**src/rtl/ps2_mode_ctrl.sv**
```systemverilog
// ps2_mode_ctrl
//   PS/2 keyboard mode controller. Synchronises the raw PS/2 pins, receives
//   11-bit frames (start, 8 data LSB first, odd parity, stop), decodes set-2
//   make/break/extended codes and holds a NUM_MODES-way mode register with a
//   registered one-hot LED drive.
//
//   Optional feature macro: PS2_MODE_CYCLE_EN
//     defined   : E0 74 (right arrow) steps the mode up, E0 6B (left arrow)
//                 steps it down, both wrapping.
//     undefined : every E0-prefixed code is ignored.
//
// Ports
//   i_clk          system clock, the only clock
//   i_rst_n        synchronous active-low reset
//   i_ps2_clk      raw PS/2 clock pin (asynchronous)
//   i_ps2_data     raw PS/2 data pin (asynchronous)
//   o_mode         current mode index 0..NUM_MODES-1
//   o_led          one-hot of o_mode
//   o_mode_chg     1-cycle pulse when o_mode takes a new, different value
//   o_scancode     last good received byte
//   o_scancode_vld 1-cycle pulse, o_scancode updated
//   o_frame_err    1-cycle pulse on bad start/parity/stop bit or timeout
module ps2_mode_ctrl #(
  parameter int NUM_MODES   = 5,
  parameter int TIMEOUT_CYC = 100000,
  parameter int SYNC_STAGES = 2,
  localparam int MODE_W     = $clog2(NUM_MODES)
) (
  input  logic                 i_clk,
  input  logic                 i_rst_n,
  input  logic                 i_ps2_clk,
  input  logic                 i_ps2_data,
  output logic [MODE_W-1:0]    o_mode,
  output logic [NUM_MODES-1:0] o_led,
  output logic                 o_mode_chg,
  output logic [7:0]           o_scancode,
  output logic                 o_scancode_vld,
  output logic                 o_frame_err
);

  localparam int TCNT_W = $clog2(TIMEOUT_CYC + 1);
  localparam logic [TCNT_W-1:0] TMO_LIMIT = TCNT_W'(TIMEOUT_CYC);
  localparam logic [3:0] NUM_MODES_4 = 4'(NUM_MODES);
  localparam logic [MODE_W-1:0] MAX_MODE = MODE_W'(NUM_MODES - 1);
  localparam logic [3:0] NO_KEY = 4'hF;

  generate
    if (NUM_MODES < 2 || NUM_MODES > 9) begin : g_bad_num_modes
      $error("ps2_mode_ctrl: NUM_MODES must be 2..9");
    end
    if (SYNC_STAGES < 2) begin : g_bad_sync
      $error("ps2_mode_ctrl: SYNC_STAGES must be >= 2");
    end
  endgenerate

  typedef enum logic [1:0] {
    S_IDLE,
    S_DATA,
    S_PARITY,
    S_STOP
  } rx_state_t;

  rx_state_t state_q, state_nxt;

  logic [SYNC_STAGES-1:0] clk_sync_q, data_sync_q;
  logic                   clk_prev_q;
  logic                   ps2_fall, sample;
  logic [7:0]             shift_q;
  logic [2:0]             bit_cnt_q;
  logic                   par_q;
  logic [TCNT_W-1:0]      tmo_cnt_q;
  logic                   timeout_hit;
  logic                   start_err, frame_good, frame_bad;
  logic                   brk_q, ext_q;
  logic [3:0]             key_idx;
  logic [MODE_W-1:0]      mode_nxt;
  logic                   chg_nxt;
  logic [NUM_MODES-1:0]   led_nxt;

  // Pins idle high, so the synchronisers reset to 1 to avoid a false edge.
  always_ff @(posedge i_clk) begin
    if (!i_rst_n) begin
      clk_sync_q  <= '1;
      data_sync_q <= '1;
      clk_prev_q  <= 1'b1;
    end else begin
      clk_sync_q  <= {clk_sync_q[SYNC_STAGES-2:0], i_ps2_clk};
      data_sync_q <= {data_sync_q[SYNC_STAGES-2:0], i_ps2_data};
      clk_prev_q  <= clk_sync_q[SYNC_STAGES-1];
    end
  end

  assign ps2_fall = clk_prev_q & ~clk_sync_q[SYNC_STAGES-1];
  assign sample   = data_sync_q[SYNC_STAGES-1];

  // A falling edge on the same cycle as the limit takes priority.
  assign timeout_hit = (state_q != S_IDLE) && !ps2_fall && (tmo_cnt_q == TMO_LIMIT);

  always_ff @(posedge i_clk) begin
    if (!i_rst_n) begin
      state_q <= S_IDLE;
    end else begin
      state_q <= state_nxt;
    end
  end

  always_comb begin
    state_nxt = state_q;
    if (ps2_fall) begin
      case (state_q)
        S_IDLE:   if (!sample) state_nxt = S_DATA;
        S_DATA:   if (bit_cnt_q == 3'd7) state_nxt = S_PARITY;
        S_PARITY: state_nxt = S_STOP;
        S_STOP:   state_nxt = S_IDLE;
        default:  state_nxt = S_IDLE;
      endcase
    end else if (timeout_hit) begin
      state_nxt = S_IDLE;
    end
  end

  // Frame verdicts; they are registered below so the pulses land on the
  // cycle after the deciding edge.
  always_comb begin
    start_err  = ps2_fall && (state_q == S_IDLE) && sample;
    frame_good = ps2_fall && (state_q == S_STOP) && sample && (^{shift_q, par_q});
    frame_bad  = ps2_fall && (state_q == S_STOP) && !(sample && (^{shift_q, par_q}));
  end

  always_ff @(posedge i_clk) begin
    if (!i_rst_n) begin
      shift_q   <= 8'h00;
      bit_cnt_q <= 3'd0;
      par_q     <= 1'b0;
      tmo_cnt_q <= '0;
    end else begin
      if (ps2_fall) begin
        case (state_q)
          S_IDLE:   bit_cnt_q <= 3'd0;
          S_DATA: begin
            shift_q   <= {sample, shift_q[7:1]};
            bit_cnt_q <= bit_cnt_q + 3'd1;
          end
          S_PARITY: par_q <= sample;
          default:  ;
        endcase
      end
      if (state_q == S_IDLE || ps2_fall || timeout_hit) begin
        tmo_cnt_q <= '0;
      end else begin
        tmo_cnt_q <= tmo_cnt_q + 1'b1;
      end
    end
  end

  always_ff @(posedge i_clk) begin
    if (!i_rst_n) begin
      o_scancode     <= 8'h00;
      o_scancode_vld <= 1'b0;
      o_frame_err    <= 1'b0;
    end else begin
      o_scancode_vld <= frame_good;
      o_frame_err    <= start_err || frame_bad || timeout_hit;
      if (frame_good) o_scancode <= shift_q;
    end
  end

  // Set-2 make codes for keys '1'..'9'.
  always_comb begin
    case (o_scancode)
      8'h16:   key_idx = 4'd0;
      8'h1E:   key_idx = 4'd1;
      8'h26:   key_idx = 4'd2;
      8'h25:   key_idx = 4'd3;
      8'h2E:   key_idx = 4'd4;
      8'h36:   key_idx = 4'd5;
      8'h3D:   key_idx = 4'd6;
      8'h3E:   key_idx = 4'd7;
      8'h46:   key_idx = 4'd8;
      default: key_idx = NO_KEY;
    endcase
  end

  always_comb begin
    mode_nxt = o_mode;
    chg_nxt  = 1'b0;
    if (o_scancode_vld && !brk_q && !ext_q && key_idx < NUM_MODES_4) begin
      mode_nxt = key_idx[MODE_W-1:0];
      chg_nxt  = (key_idx[MODE_W-1:0] != o_mode);
    end
`ifdef PS2_MODE_CYCLE_EN
    else if (o_scancode_vld && ext_q && !brk_q && o_scancode == 8'h74) begin
      mode_nxt = (o_mode == MAX_MODE) ? '0 : o_mode + 1'b1;
      chg_nxt  = 1'b1;
    end else if (o_scancode_vld && ext_q && !brk_q && o_scancode == 8'h6B) begin
      mode_nxt = (o_mode == '0) ? MAX_MODE : o_mode - 1'b1;
      chg_nxt  = 1'b1;
    end
`endif
    for (int i = 0; i < NUM_MODES; i++) begin
      led_nxt[i] = (mode_nxt == MODE_W'(i));
    end
  end

  // Prefix flags; a framing error drops any half-received sequence.
  always_ff @(posedge i_clk) begin
    if (!i_rst_n || o_frame_err) begin
      brk_q <= 1'b0;
      ext_q <= 1'b0;
    end else if (o_scancode_vld) begin
      if (o_scancode == 8'hF0) begin
        brk_q <= 1'b1;
      end else if (o_scancode == 8'hE0) begin
        ext_q <= 1'b1;
      end else begin
        brk_q <= 1'b0;
        ext_q <= 1'b0;
      end
    end
  end

  always_ff @(posedge i_clk) begin
    if (!i_rst_n) begin
      o_mode     <= '0;
      o_led      <= NUM_MODES'(1);
      o_mode_chg <= 1'b0;
    end else begin
      o_mode     <= mode_nxt;
      o_led      <= led_nxt;
      o_mode_chg <= chg_nxt;
    end
  end

endmodule
```
**config.mk**
```make
export PLATFORM = ihp-sg13g2
export DESIGN_NAME = ps2_mode_ctrl
export DESIGN_NICKNAME = d
export VERILOG_FILES = /design/src/rtl/ps2_mode_ctrl.sv
export SDC_FILE = /design/constraint.sdc
export NUM_CORES = 1
export LEC_CHECK = 0
export BUFFER_PORTS_ARGS = -buffer_cell sg13g2_buf_2
export CORE_MARGIN = 20
export CORE_UTILIZATION = 50
export CTS_BUF_LIST = sg13g2_buf_4 sg13g2_buf_8
export CTS_CLUSTER_DIAMETER = 120
export DETAILED_ROUTE_END_ITERATION = 6
export PLACE_DENSITY = 0.7
export SYNTH_ARGS = -nofsm -noshare
export SYNTH_HDL_FRONTEND = slang
export SYNTH_SLANG_ARGS = --single-unit
```
**constraint.sdc**
```tcl
create_clock -name i_clk -period 1.9 [get_ports i_clk]
set_clock_uncertainty 0.2 [all_clocks]
set_input_delay 0.19 -clock i_clk [delete_from_list [all_inputs] [get_ports i_clk]]
set_output_delay 0.19 -clock i_clk [all_outputs]
set_load 0.02 [all_outputs]
```
==> flow_metrics.py, run 1 <==
metrics = {
    "run_status": {
        "status": "finished, violations left",
        "violations": "fanout limit",
    },
    "layout": {
        "finalCoreUtilization_pct": 63.8,
        "drive_above_1_share_pct": 10.3,
        "fill_cells": 511,
        "area_growth_syn_to_layout_pct": 22.3,
        "diodes": 0,
        "final_cell_count_no_fill": 427,
        "nNetsFinal": 426,
    },
    "die": {
        "ios": 23,
        "taps": 0,
        "die-area_sq_mm": 0.0201,
        "fp.coreArea_sq_mm": 0.00995,
        "die-height_um": 142,
        "die_x_um": 142,
        "start_util_pct": 52.2,
        "row_count": 26,
    },
    "synthesis": {
        "synth_comb_area_leader": "simple AND/OR/NAND/NOR gates",
        "seq_area_frac_synth_pct": 53.8,
        "synth.distinct_cells": 28,
        "synthFlopType": "dfrbpq_1",
        "synthMuxAreaShare_pct": 0.699,
        "synth.area.top_cells": "dfrbpq_1 54%, nand2_1 5.5%, a21oi_1 5.2%",
        "synth_common_cells": "57 x dfrbpq_1, 39 x nand2_1, 30 x a21oi_1",
        "avgSynthCellArea_sq_um": 16.5,
        "ys_ff_latch": 57,
        "ys_warn_count": 1,
        "synthXorXnorAreaFrac_pct": 6.99,
        "synth_cells": 314,
        "synth_area_sq_mm": 0.00519,
        "yosys.area_share.simple_pct": 23.9,
        "synth_compound_area_share_pct": 12.0,
        "synth_top_area_share_pct": 53.8,
        "synth.largest_area_cell": "dfrbpq_1",
        "synth_most_common_cell": "dfrbpq_1",
    },
    "power": {
        "p_clk_share_pct": 37.5,
        "p_leak_nw": 257,
        "vdd_ir_drop_max_mv": 6.60,
        "switching_share_pct": 14.2,
        "sequentialPowerShare_pct": 61.0,
        "p_per_area_mw_per_mm2": 417,
        "p_int_w": 0.00227,
        "switching_power_w": 0.000378,
        "comb_power_share_pct": 1.5,
    },
    "timing": {
        "drv_fanout": 1,
        "setup_viol_count_final": 0,
        "rsz0062_at_grt": "false",
        "slew_viol_final": 0,
        "fmax_ghz": 0.617,
        "slew_headroom_pct": 88.6,
        "fin_crit_ns": 1.62,
        "finalSetupTns_ns": 0,
        "period_share_pct": 85.3,
        "worst_slack_ns": 0.280,
        "hold_viol": 0,
        "worst_slew_pin_slew_ns": 0.285,
    },
    "cts": {
        "cts.htree.levels": 4,
        "clkLatencyLatePin_ns": 0.33,
        "postCtsSetupRepairBufs": 0,
        "ctsRootBufferMaster": "buf_4",
        "cts-resized-gates": 0,
        "clk_path_buf_depth": 2,
        "cts_made_buffers": 17,
        "tritoncts": "done",
        "clock_sinks": 57,
        "clk_pin_slew_ns": 0.03,
    },
    "grt": {
        "grt_pass1_wl_um": 12500,
        "grt_remaining_overflow": 0,
        "grt_max_degree": 17,
        "grt_pass1_vias": 2205,
        "antenna_found_initial": 0,
        "grt_usage_pct": 5.59,
    },
    "routing": {
        "vias_per_cell": 5.33,
        "first_pass_iters": 4,
        "wl_per_cell_um": 18.0,
        "routed_wl_um": 7690,
        "antenna_left": 0,
        "route.detailed.drc": 0,
        "drtIter0Drc": 161,
        "num_vias": 2275,
    },
    "worst_setup_path": {
        "cp-end-kind": "flop",
        "crit_buf_inv": 0,
        "crit_path_start_kind": "flop",
        "critPathMaxStageDelay_ns": 0.24,
        "path_depth": 7,
        "reg2reg_depth": 7,
        "arrival_ns": 1.64,
        "cp.required_ns": 1.92,
        "crit_path_frequent_cell": "and4_2",
        "cp_max_fo": 6,
        "cp_cell_sequence": "and4_2 -> and4_2 -> and2_2 -> and4_1 -> nand3_1 -> xor2_1 -> nor2_2",
        "critical_path.top_delay_family": "simple AND/OR/NAND/NOR gates",
        "r2r_slack_ns": 0.28,
        "cp_slowest_cell": "dfrbpq_1",
        "worstSetupPathType": "flop to flop",
    },
    "place": {
        "portBuffers": 22,
        "dp.cells": 398,
        "place_ws_ns": 0.285,
        "dp_hpwl_um": 5750,
        "gp_congestion": 0.468,
    },
    "run": {
        "drv_cap": 0,
    },
    "worst_hold_path": {
        "hold_class": "flop to flop",
        "hold_depth": 1,
    },
}
## cells in the final DEF (no fill, tap or decap), drive strengths merged, types with 5 or more instances in the layout
master,n
dfrbpq,57
tiehi,57
buf,55
nand2,39
nor2,31
a21oi,30
o21ai,27
inv,17
nand2b,16
xnor2,13
xor2,12
nand3,12
nor2b,9
and2,8
nand4,6
nor3,6
a21o,5
dlygate4sd3,5
## per-layer routing
metal	GRT usage, %	share of wire, %	routed length [um]	vias to the layer above
Metal2	15.2	55	4200	966
Metal4	0	1.9	148	2
Metal3	8.04	43	3350	34
Metal5	0	0.013	1	-
Metal1	-	-	-	1273
## state kept, by name, indices dropped and copies added (netlist names)
| register | flops |
|---|---|
| clk_prev_q | 1 |
| data_sync_q | 2 |
| state_q | 2 |
| o_mode_chg | 1 |
| o_scancode_vld | 1 |
| clk_sync_q | 2 |
| tmo_cnt_q | 17 |
| o_mode | 3 |
| o_scancode | 8 |
| brk_q | 1 |
| o_frame_err | 1 |
| ext_q | 1 |
| shift_q | 8 |
| par_q | 1 |
| o_led | 5 |
| bit_cnt_q | 3 |
## area by class of cell
cell class                 count  area [sq um]  area share, %
multi-input combinational    236          2260           35.6
sequential                    57          2790           44.0
tie                           57           414           6.51
timing repair buffer          43           397           6.26
clock inverter                 7          38.1          0.600
clock buffer                  17           392           6.17
inverter                      10          54.4          0.857
## kinds of logic (layout without fill, tap and decap cells)
logic type,after synthesis,in the layout
flops,57,57
xor+xnor,25,25
mux,2,2
compound gates,66,66
other cells,1,57
buf+inv,20,77
simple gates,143,143
## power by group through the flow
stage / Combinational [W] / Sequential (W) / Clock, W
finish: 0.0000397 / 0.00162 / 0.000993
global route: 0.0000451 / 0.00162 / 0.00107
CTS: 0.0000381 / 0.00162 / 0.00102
detailed placement: 0.0000320 / 0.00163 / 0
global placement: 0.0000318 / 0.00163 / 0
floorplan: 0.0000242 / 0.00163 / 0
## worst register-to-register path, stage delays in order, from the launching register on
cell      delay [ns]
dfrbpq_1        0.24
and4_2          0.22
and4_2          0.23
and2_2          0.14
and4_1          0.20
nand3_1         0.11
xor2_1          0.12
nor2_2          0.05
## stage by stage
stage | power, W | instance area (sq um) | hold WS (ns)
floorplan | 0.00166 | 5600 | 0.0526
global placement | 0.00166 | 5840 | 0.0537
detailed placement | 0.00166 | 5840 | 0.0574
CTS | 0.00267 | 6350 | 0.0659
global route | 0.00273 | 6350 | 0.0715
finish | 0.00265 | 6350 | 0.0643
## final timing paths
check                             from                   endpoint
min          data_sync_q[0]$_SDFF_PN1_  data_sync_q[1]$_SDFF_PN1_
min reg2reg  data_sync_q[0]$_SDFF_PN1_  data_sync_q[1]$_SDFF_PN1_
max reg2reg    tmo_cnt_q[0]$_SDFF_PP0_   tmo_cnt_q[16]$_SDFF_PP0_
max            tmo_cnt_q[0]$_SDFF_PP0_   tmo_cnt_q[16]$_SDFF_PP0_
## timing repair
| item | CTS | global route |
|---|---|---|
| endpoints found under the setup margin | 0 | 0 |
| endpoints found under the hold margin | 7 | 0 |
| hold buffers | 5 | 0 |
Note: power is estimated with default switching activity, not from simulation.
==> run 2, diff against run 1 <==
--- a/config.mk
+++ b/config.mk
@@ -5,13 +5,14 @@
 export SDC_FILE = /design/constraint.sdc
 export NUM_CORES = 1
 export LEC_CHECK = 0
+export ABC_AREA = 1
 export BUFFER_PORTS_ARGS = -buffer_cell sg13g2_buf_2
 export CORE_MARGIN = 20
 export CORE_UTILIZATION = 50
 export CTS_BUF_LIST = sg13g2_buf_4 sg13g2_buf_8
 export CTS_CLUSTER_DIAMETER = 120
 export DETAILED_ROUTE_END_ITERATION = 6
-export PLACE_DENSITY = 0.7
+export PLACE_DENSITY = 0.71
 export SYNTH_ARGS = -nofsm -noshare
 export SYNTH_HDL_FRONTEND = slang
 export SYNTH_SLANG_ARGS = --single-unit
==> run 2 against run 1 <==
Against the previous run:
- the run still ends with fanout limit unresolved
- design area shrank 3.8%
- routed wire length decreased by 6.6%
- synthesized cell count rose by 1.3%
- sequential share of layout area grew 1.7 points
- power increased by 0.83%
- register-to-register slack worse by 0.12 ns
- hold slack gained 0.0016 ns
- die area decreased by 2.9%
- via count shrank 5.9%
==> flow_metrics.py, run 2 <==
metrics = {
    "die": {
        "die-area_sq_mm": 0.0195,
        "row_count": 25,
        "die_x_um": 140,
        "start_util_pct": 53.0,
        "fp.coreArea_sq_mm": 0.00939,
        "ios": 23,
        "die-height_um": 140,
        "taps": 0,
    },
    "routing": {
        "num_vias": 2140,
        "wl_metal3_um": 3170,
        "route.detailed.drc": 0,
        "metal4_length_um": 102,
        "vias_per_cell": 5.02,
        "routed_wl_um": 7180,
        "antenna_left": 0,
        "drtIter0Drc": 122,
        "wl_metal2_um": 3910,
        "first_pass_iters": 4,
        "wl_per_cell_um": 16.9,
    },
    "timing": {
        "finalSetupTns_ns": 0,
        "fmax_ghz": 0.575,
        "slew_headroom_pct": 88.7,
        "period_share_pct": 91.6,
        "setup_viol_count_final": 0,
        "hold_viol": 0,
        "drv_fanout": 1,
        "worst_slack_ns": 0.160,
        "fin_crit_ns": 1.74,
        "worst_slew_pin_slew_ns": 0.284,
        "slew_viol_final": 0,
        "rsz0062_at_grt": "false",
    },
    "synthesis": {
        "ys_warn_count": 1,
        "ys_ff_latch": 57,
        "synth_cells": 318,
        "avgSynthCellArea_sq_um": 15.7,
        "synth.area.top_cells": "dfrbpq_1 56%, nor2_1 6.4%, inv_1 5.2%",
        "synth_top_area_share_pct": 56.1,
        "synth_most_common_cell": "dfrbpq_1",
        "synth_common_cells": "57 x dfrbpq_1, 48 x inv_1, 44 x nor2_1",
        "synthFlopType": "dfrbpq_1",
        "synth.largest_area_cell": "dfrbpq_1",
        "synth_area_sq_mm": 0.00498,
        "seq_area_frac_synth_pct": 56.1,
        "synth.distinct_cells": 24,
    },
    "power": {
        "p_per_area_mw_per_mm2": 437,
        "p_int_w": 0.00228,
        "p_clk_share_pct": 37.1,
        "p_total_w": 0.00267,
        "p_leak_nw": 235,
        "switching_power_w": 0.000389,
        "sequentialPowerShare_pct": 60.9,
        "vdd_ir_drop_max_mv": 3.52,
        "switching_share_pct": 14.6,
        "comb_power_share_pct": 2.1,
    },
    "layout": {
        "diodes": 0,
        "final_cell_mix": "57 x dfrbpq_1, 57 x tiehi, 55 x inv_1",
        "reg.largest.list": "tmo_cnt_q x17, o_scancode x8, shift_q x8",
        "finalCoreUtilization_pct": 65.1,
        "top_register": "tmo_cnt_q",
        "largest_reg_flops": 17,
        "nNetsFinal": 425,
        "design_area_sq_mm": 0.00611,
        "area_growth_syn_to_layout_pct": 22.7,
        "drive_above_1_share_pct": 12.2,
    },
    "cts": {
        "cts.htree.levels": 4,
        "clk_path_buf_depth": 2,
        "tritoncts": "done",
        "ctsRootBufferMaster": "buf_4",
        "clk_pin_slew_ns": 0.03,
        "cts_made_buffers": 17,
        "clock_sinks": 57,
        "clkLatencyLatePin_ns": 0.33,
    },
    "run": {
        "drv_cap": 0,
    },
    "grt": {
        "grt_pass1_wl_um": 11800,
        "antenna_found_initial": 0,
        "grt_pass1_vias": 2100,
        "grt_max_degree": 17,
        "grt_remaining_overflow": 0,
        "grt_usage_pct": 5.37,
    },
    "place": {
        "placed_area_sq_mm": 0.00560,
        "gp_congestion": 0.476,
        "place_ws_ns": 0.107,
        "dp_hpwl_um": 5450,
        "portBuffers": 22,
    },
    "worst_setup_path": {
        "arrival_ns": 1.75,
        "cp_cell_sequence": "inv_8 -> nor3_2 -> nand4_1 -> nor3_2 -> nand4_1 -> buf_1 -> nor4_1 -> o21ai_1 -> nor2b_1",
        "worstSetupPathType": "flop to flop",
        "critical_path.top_delay_family": "simple AND/OR/NAND/NOR gates",
        "cp_max_fo": 4,
        "cp-end-kind": "flop",
        "cp_slowest_cell": "dfrbpq_1",
        "crit_buf_inv": 2,
        "critPathMaxStageDelay_ns": 0.25,
        "crit_path_start_kind": "flop",
        "cp.required_ns": 1.91,
    },
    "run_status": {
        "status": "finished, violations left",
        "violations": "fanout limit",
    },
    "worst_hold_path": {
        "hold_class": "flop to flop",
    },
}
==> run 2: changes by cell type after synthesis, moves of 6 or more <==
cell / delta
and2_1: -6
inv_1: +38
nand2_1: -14
nand2b_1: -8
nor2_1: +15
nor3_1: +17
xnor2_1: -6
xor2_1: -8
==> run 2: per-stage QoR <==
stage / cells / hold WS, ns
detailed placement: 398 / 0.0598
floorplan: 374 / 0.0526
finish: 426 / 0.0660
global placement: 398 / 0.0563
global route: 426 / 0.0758
CTS: 425 / 0.0621
==> run 2: path summary, 6_finish.rpt <==
kind	slack, ns	from	end	depth (start not counted)
max	0.16	tmo_cnt_q[2]$_SDFF_PP0_	tmo_cnt_q[15]$_SDFF_PP0_	9
min reg2reg	0.07	clk_sync_q[0]$_SDFF_PN1_	clk_sync_q[1]$_SDFF_PN1_	1
min	0.07	clk_sync_q[0]$_SDFF_PN1_	clk_sync_q[1]$_SDFF_PN1_	1
max reg2reg	0.16	tmo_cnt_q[2]$_SDFF_PP0_	tmo_cnt_q[15]$_SDFF_PP0_	9
==> run 2: per-layer routing <==
| metal | track usage, % | share of wire [%] | vias up |
|---|---|---|---|
| Metal5 | 0 | 0 | - |
| Metal4 | 0 | 1.4 | 0 |
| Metal3 | 8.63 | 44 | 20 |
| Metal2 | 13.4 | 54 | 881 |
| Metal1 | - | - | 1239 |
==> run 2: what timing repair did <==
action                     4_1_cts  5_1_grt
resized for setup                0        4
setup endpoints to repair        0        6
hold buffers                     3        0
hold endpoints to repair         9        0
setup buffers                    0        1
==> run 2: layout make-up <==
cell class | count | area (sq um)
repair buffers | 36 | 330
clock buffers | 17 | 392
fillers | 475 | 3280
clock inverters | 7 | 38.1
multi-input cells | 203 | 1870
tie cells | 57 | 414
inverters | 49 | 279
flip-flops and latches | 57 | 2790
==> run 2: cells by family after synthesis <==
kind of cell / share of synthesized area, %
flops: 56.1
simple gates: 23.3
xor+xnor: 3.21
buf+inv: 6.78
compound gates: 10.5
other cells: 0.146
==> run 2: worst register-to-register path: cells and delay by family (launching register included) <==
family          cells  stage delay [ns]
compound gates      1             0.09
flops               1             0.25
simple gates        6             0.92
buf+inv             2             0.16
==> run 2: power by group through the flow <==
stage	clock, W	sequential, W	combinational, W
after floorplan	0	0.00164	0.0000387
after global placement	0	0.00164	0.0000489
after detailed placement	0	0.00164	0.0000499
after CTS	0.00101	0.00163	0.0000537
after global routing	0.00105	0.00163	0.0000645
final	0.000991	0.00163	0.0000552
==> run 3, diff against run 2 <==
--- a/config.mk
+++ b/config.mk
@@ -12,7 +12,8 @@
 export CTS_BUF_LIST = sg13g2_buf_4 sg13g2_buf_8
 export CTS_CLUSTER_DIAMETER = 120
 export DETAILED_ROUTE_END_ITERATION = 6
-export PLACE_DENSITY = 0.71
+export PLACE_DENSITY = 0.79
 export SYNTH_ARGS = -nofsm -noshare
 export SYNTH_HDL_FRONTEND = slang
 export SYNTH_SLANG_ARGS = --single-unit
+export TNS_END_PERCENT = 20
==> run 3 against run 2 <==
Against the previous run:
- the flow still finishes with violations (fanout limit)
- global-route usage grew 0.44 points
- flip-flop and latch count unchanged
- critical endpoint is now tmo_cnt_q[16]$_SDFF_PP0_
- hold slack gained 0.00065 ns
- cell count grew 0.23%
- first-iteration DRC count down 13%
- power rose by 0.42%
- non-clock buffer count rose by 1
==> flow_metrics.py, run 3 (same netlist as run 2, synthesis figures left out) <==
metrics = {
    "die": {
        "fp.coreArea_sq_mm": 0.00939,
        "die-area_sq_mm": 0.0195,
        "die-height_um": 140,
        "start_util_pct": 53.0,
        "die_x_um": 140,
        "row_count": 25,
        "ios": 23,
        "taps": 0,
    },
    "worst_setup_path": {
        "cp_max_fo": 4,
        "cp_cell_sequence": "inv_8 -> nor3_2 -> nand4_1 -> nor3_2 -> nand4_1 -> nor3_2 -> nand3_1 -> nand2b_2 -> nor2b_2",
        "crit_path_frequent_cell": "nor3_2",
        "critPathMaxStageDelay_ns": 0.25,
        "cp-end-kind": "flop",
        "cp.required_ns": 1.91,
        "worstSetupPathType": "flop to flop",
        "cp_slowest_cell": "dfrbpq_1",
        "arrival_ns": 1.80,
        "path_depth": 9,
        "reg2reg_depth": 9,
        "crit_path_start_kind": "flop",
        "crit_buf_inv": 1,
        "critical_path.top_delay_family": "simple AND/OR/NAND/NOR gates",
    },
    "place": {
        "dp_hpwl_um": 5610,
        "dp.cells": 397,
        "portBuffers": 22,
        "gp_congestion": 0.487,
    },
    "cts": {
        "ctsRootBufferMaster": "buf_4",
        "cts.htree.levels": 4,
        "clock_sinks": 57,
        "clk_path_buf_depth": 2,
        "cts_made_buffers": 17,
        "clk_pin_slew_ns": 0.03,
        "tritoncts": "done",
        "clkLatencyLatePin_ns": 0.33,
    },
    "layout": {
        "diodes": 0,
        "area_growth_syn_to_layout_pct": 22.7,
        "finalCoreUtilization_pct": 65.0,
        "nNetsFinal": 426,
        "reg.largest.list": "tmo_cnt_q x17, o_scancode x8, shift_q x8",
        "top_register": "tmo_cnt_q",
        "final_cell_mix": "57 x dfrbpq_1, 57 x tiehi, 55 x inv_1",
        "final_cell_count_no_fill": 427,
        "drive_above_1_share_pct": 11.5,
        "largest_reg_flops": 17,
    },
    "routing": {
        "route.detailed.drc": 0,
        "num_vias": 2245,
        "wl_per_cell_um": 17.8,
        "first_pass_iters": 4,
        "antenna_left": 0,
        "vias_per_cell": 5.26,
        "wl_metal2_um": 4210,
        "routed_wl_um": 7580,
        "drtIter0Drc": 106,
        "wl_metal3_um": 3210,
        "metal4_length_um": 131,
    },
    "timing": {
        "worst_slew_pin_slew_ns": 0.279,
        "hold_viol": 0,
        "drv_fanout": 1,
        "fmax_ghz": 0.559,
        "fin_crit_ns": 1.79,
        "rsz0062_at_grt": "true",
        "slew_headroom_pct": 88.9,
        "slew_viol_final": 0,
        "setup_viol_count_final": 0,
        "period_share_pct": 94.1,
    },
    "worst_hold_path": {
        "hold_depth": 1,
        "hold_class": "flop to flop",
    },
    "power": {
        "vdd_ir_drop_max_mv": 4.72,
        "p_leak_nw": 237,
        "p_total_w": 0.00268,
        "p_per_area_mw_per_mm2": 439,
    },
    "grt": {
        "grt_usage_pct": 5.81,
        "grt_max_degree": 17,
        "grt_pass1_vias": 2286,
        "grt_remaining_overflow": 0,
        "antenna_found_initial": 0,
        "grt_pass1_wl_um": 12600,
    },
    "run_status": {
        "status": "finished, violations left",
        "violations": "fanout limit",
    },
    "run": {
        "drv_cap": 0,
    },
}
## run 3: worst reg2reg max path, stage delays in order, from the launching register on
cell      delay (ns)
dfrbpq_1        0.25
inv_8           0.04
nor3_2          0.14
nand4_1         0.19
nor3_2          0.15
nand4_1         0.24
nor3_2          0.18
nand3_1         0.15
nand2b_2        0.05
nor2b_2         0.10
## run 3: report_power, final
part           internal, W  switching [W]
clock network     0.000644       0.000357
registers          0.00162     0.00000454
logic            0.0000173      0.0000382
total              0.00228       0.000400
## run 3: per-layer routing
metal   vias up  GRT usage (%)  part of all wire, %
Metal5        -              0                 0.33
Metal4        2              0                  1.7
Metal3       31           8.76                   42
Metal2      978           15.3                   56
Metal1     1234              -                    -
## run 3: cell type report
cell class / count / area (sq um)
fill: 469 / 3280
sequential: 57 / 2790
multi-input combinational: 203 / 1860
tie: 57 / 414
clock buffer: 17 / 392
timing repair buffer: 37 / 336
inverter: 49 / 279
clock inverter: 7 / 38.1
## run 3: stage by stage
stage / TNS [ns] / setup slack, ns / instance area, sq um / hold slack (ns)
after global routing: -0.110 / -0.0471 / 6110 / 0.0759
after CTS: 0 / 0.0862 / 6070 / 0.0685
after global placement: 0 / 0.199 / 5590 / 0.0550
final: 0 / 0.111 / 6110 / 0.0666
after floorplan: 0 / 0.291 / 5390 / 0.0526
after detailed placement: 0 / 0.0955 / 5590 / 0.0599
## run 3: timing repair
action / in CTS / in global routing
setup buffers: 0 / 3
setup endpoints to repair: 0 / 7
endpoints found under the hold margin: 10 / 0
hold buffers: 3 / 0
gates resized for setup: 0 / 2
## run 3: worst paths after layout
| kind | start | end | slack (ns) |
|---|---|---|---|
| worst max register to register | tmo_cnt_q[2]$_SDFF_PP0_ | tmo_cnt_q[16]$_SDFF_PP0_ | 0.11 |
| worst min-delay path | data_sync_q[0]$_SDFF_PN1_ | data_sync_q[1]$_SDFF_PN1_ | 0.07 |
| worst max-delay path | tmo_cnt_q[2]$_SDFF_PP0_ | tmo_cnt_q[16]$_SDFF_PP0_ | 0.11 |
| worst min register to register | data_sync_q[0]$_SDFF_PN1_ | data_sync_q[1]$_SDFF_PN1_ | 0.07 |
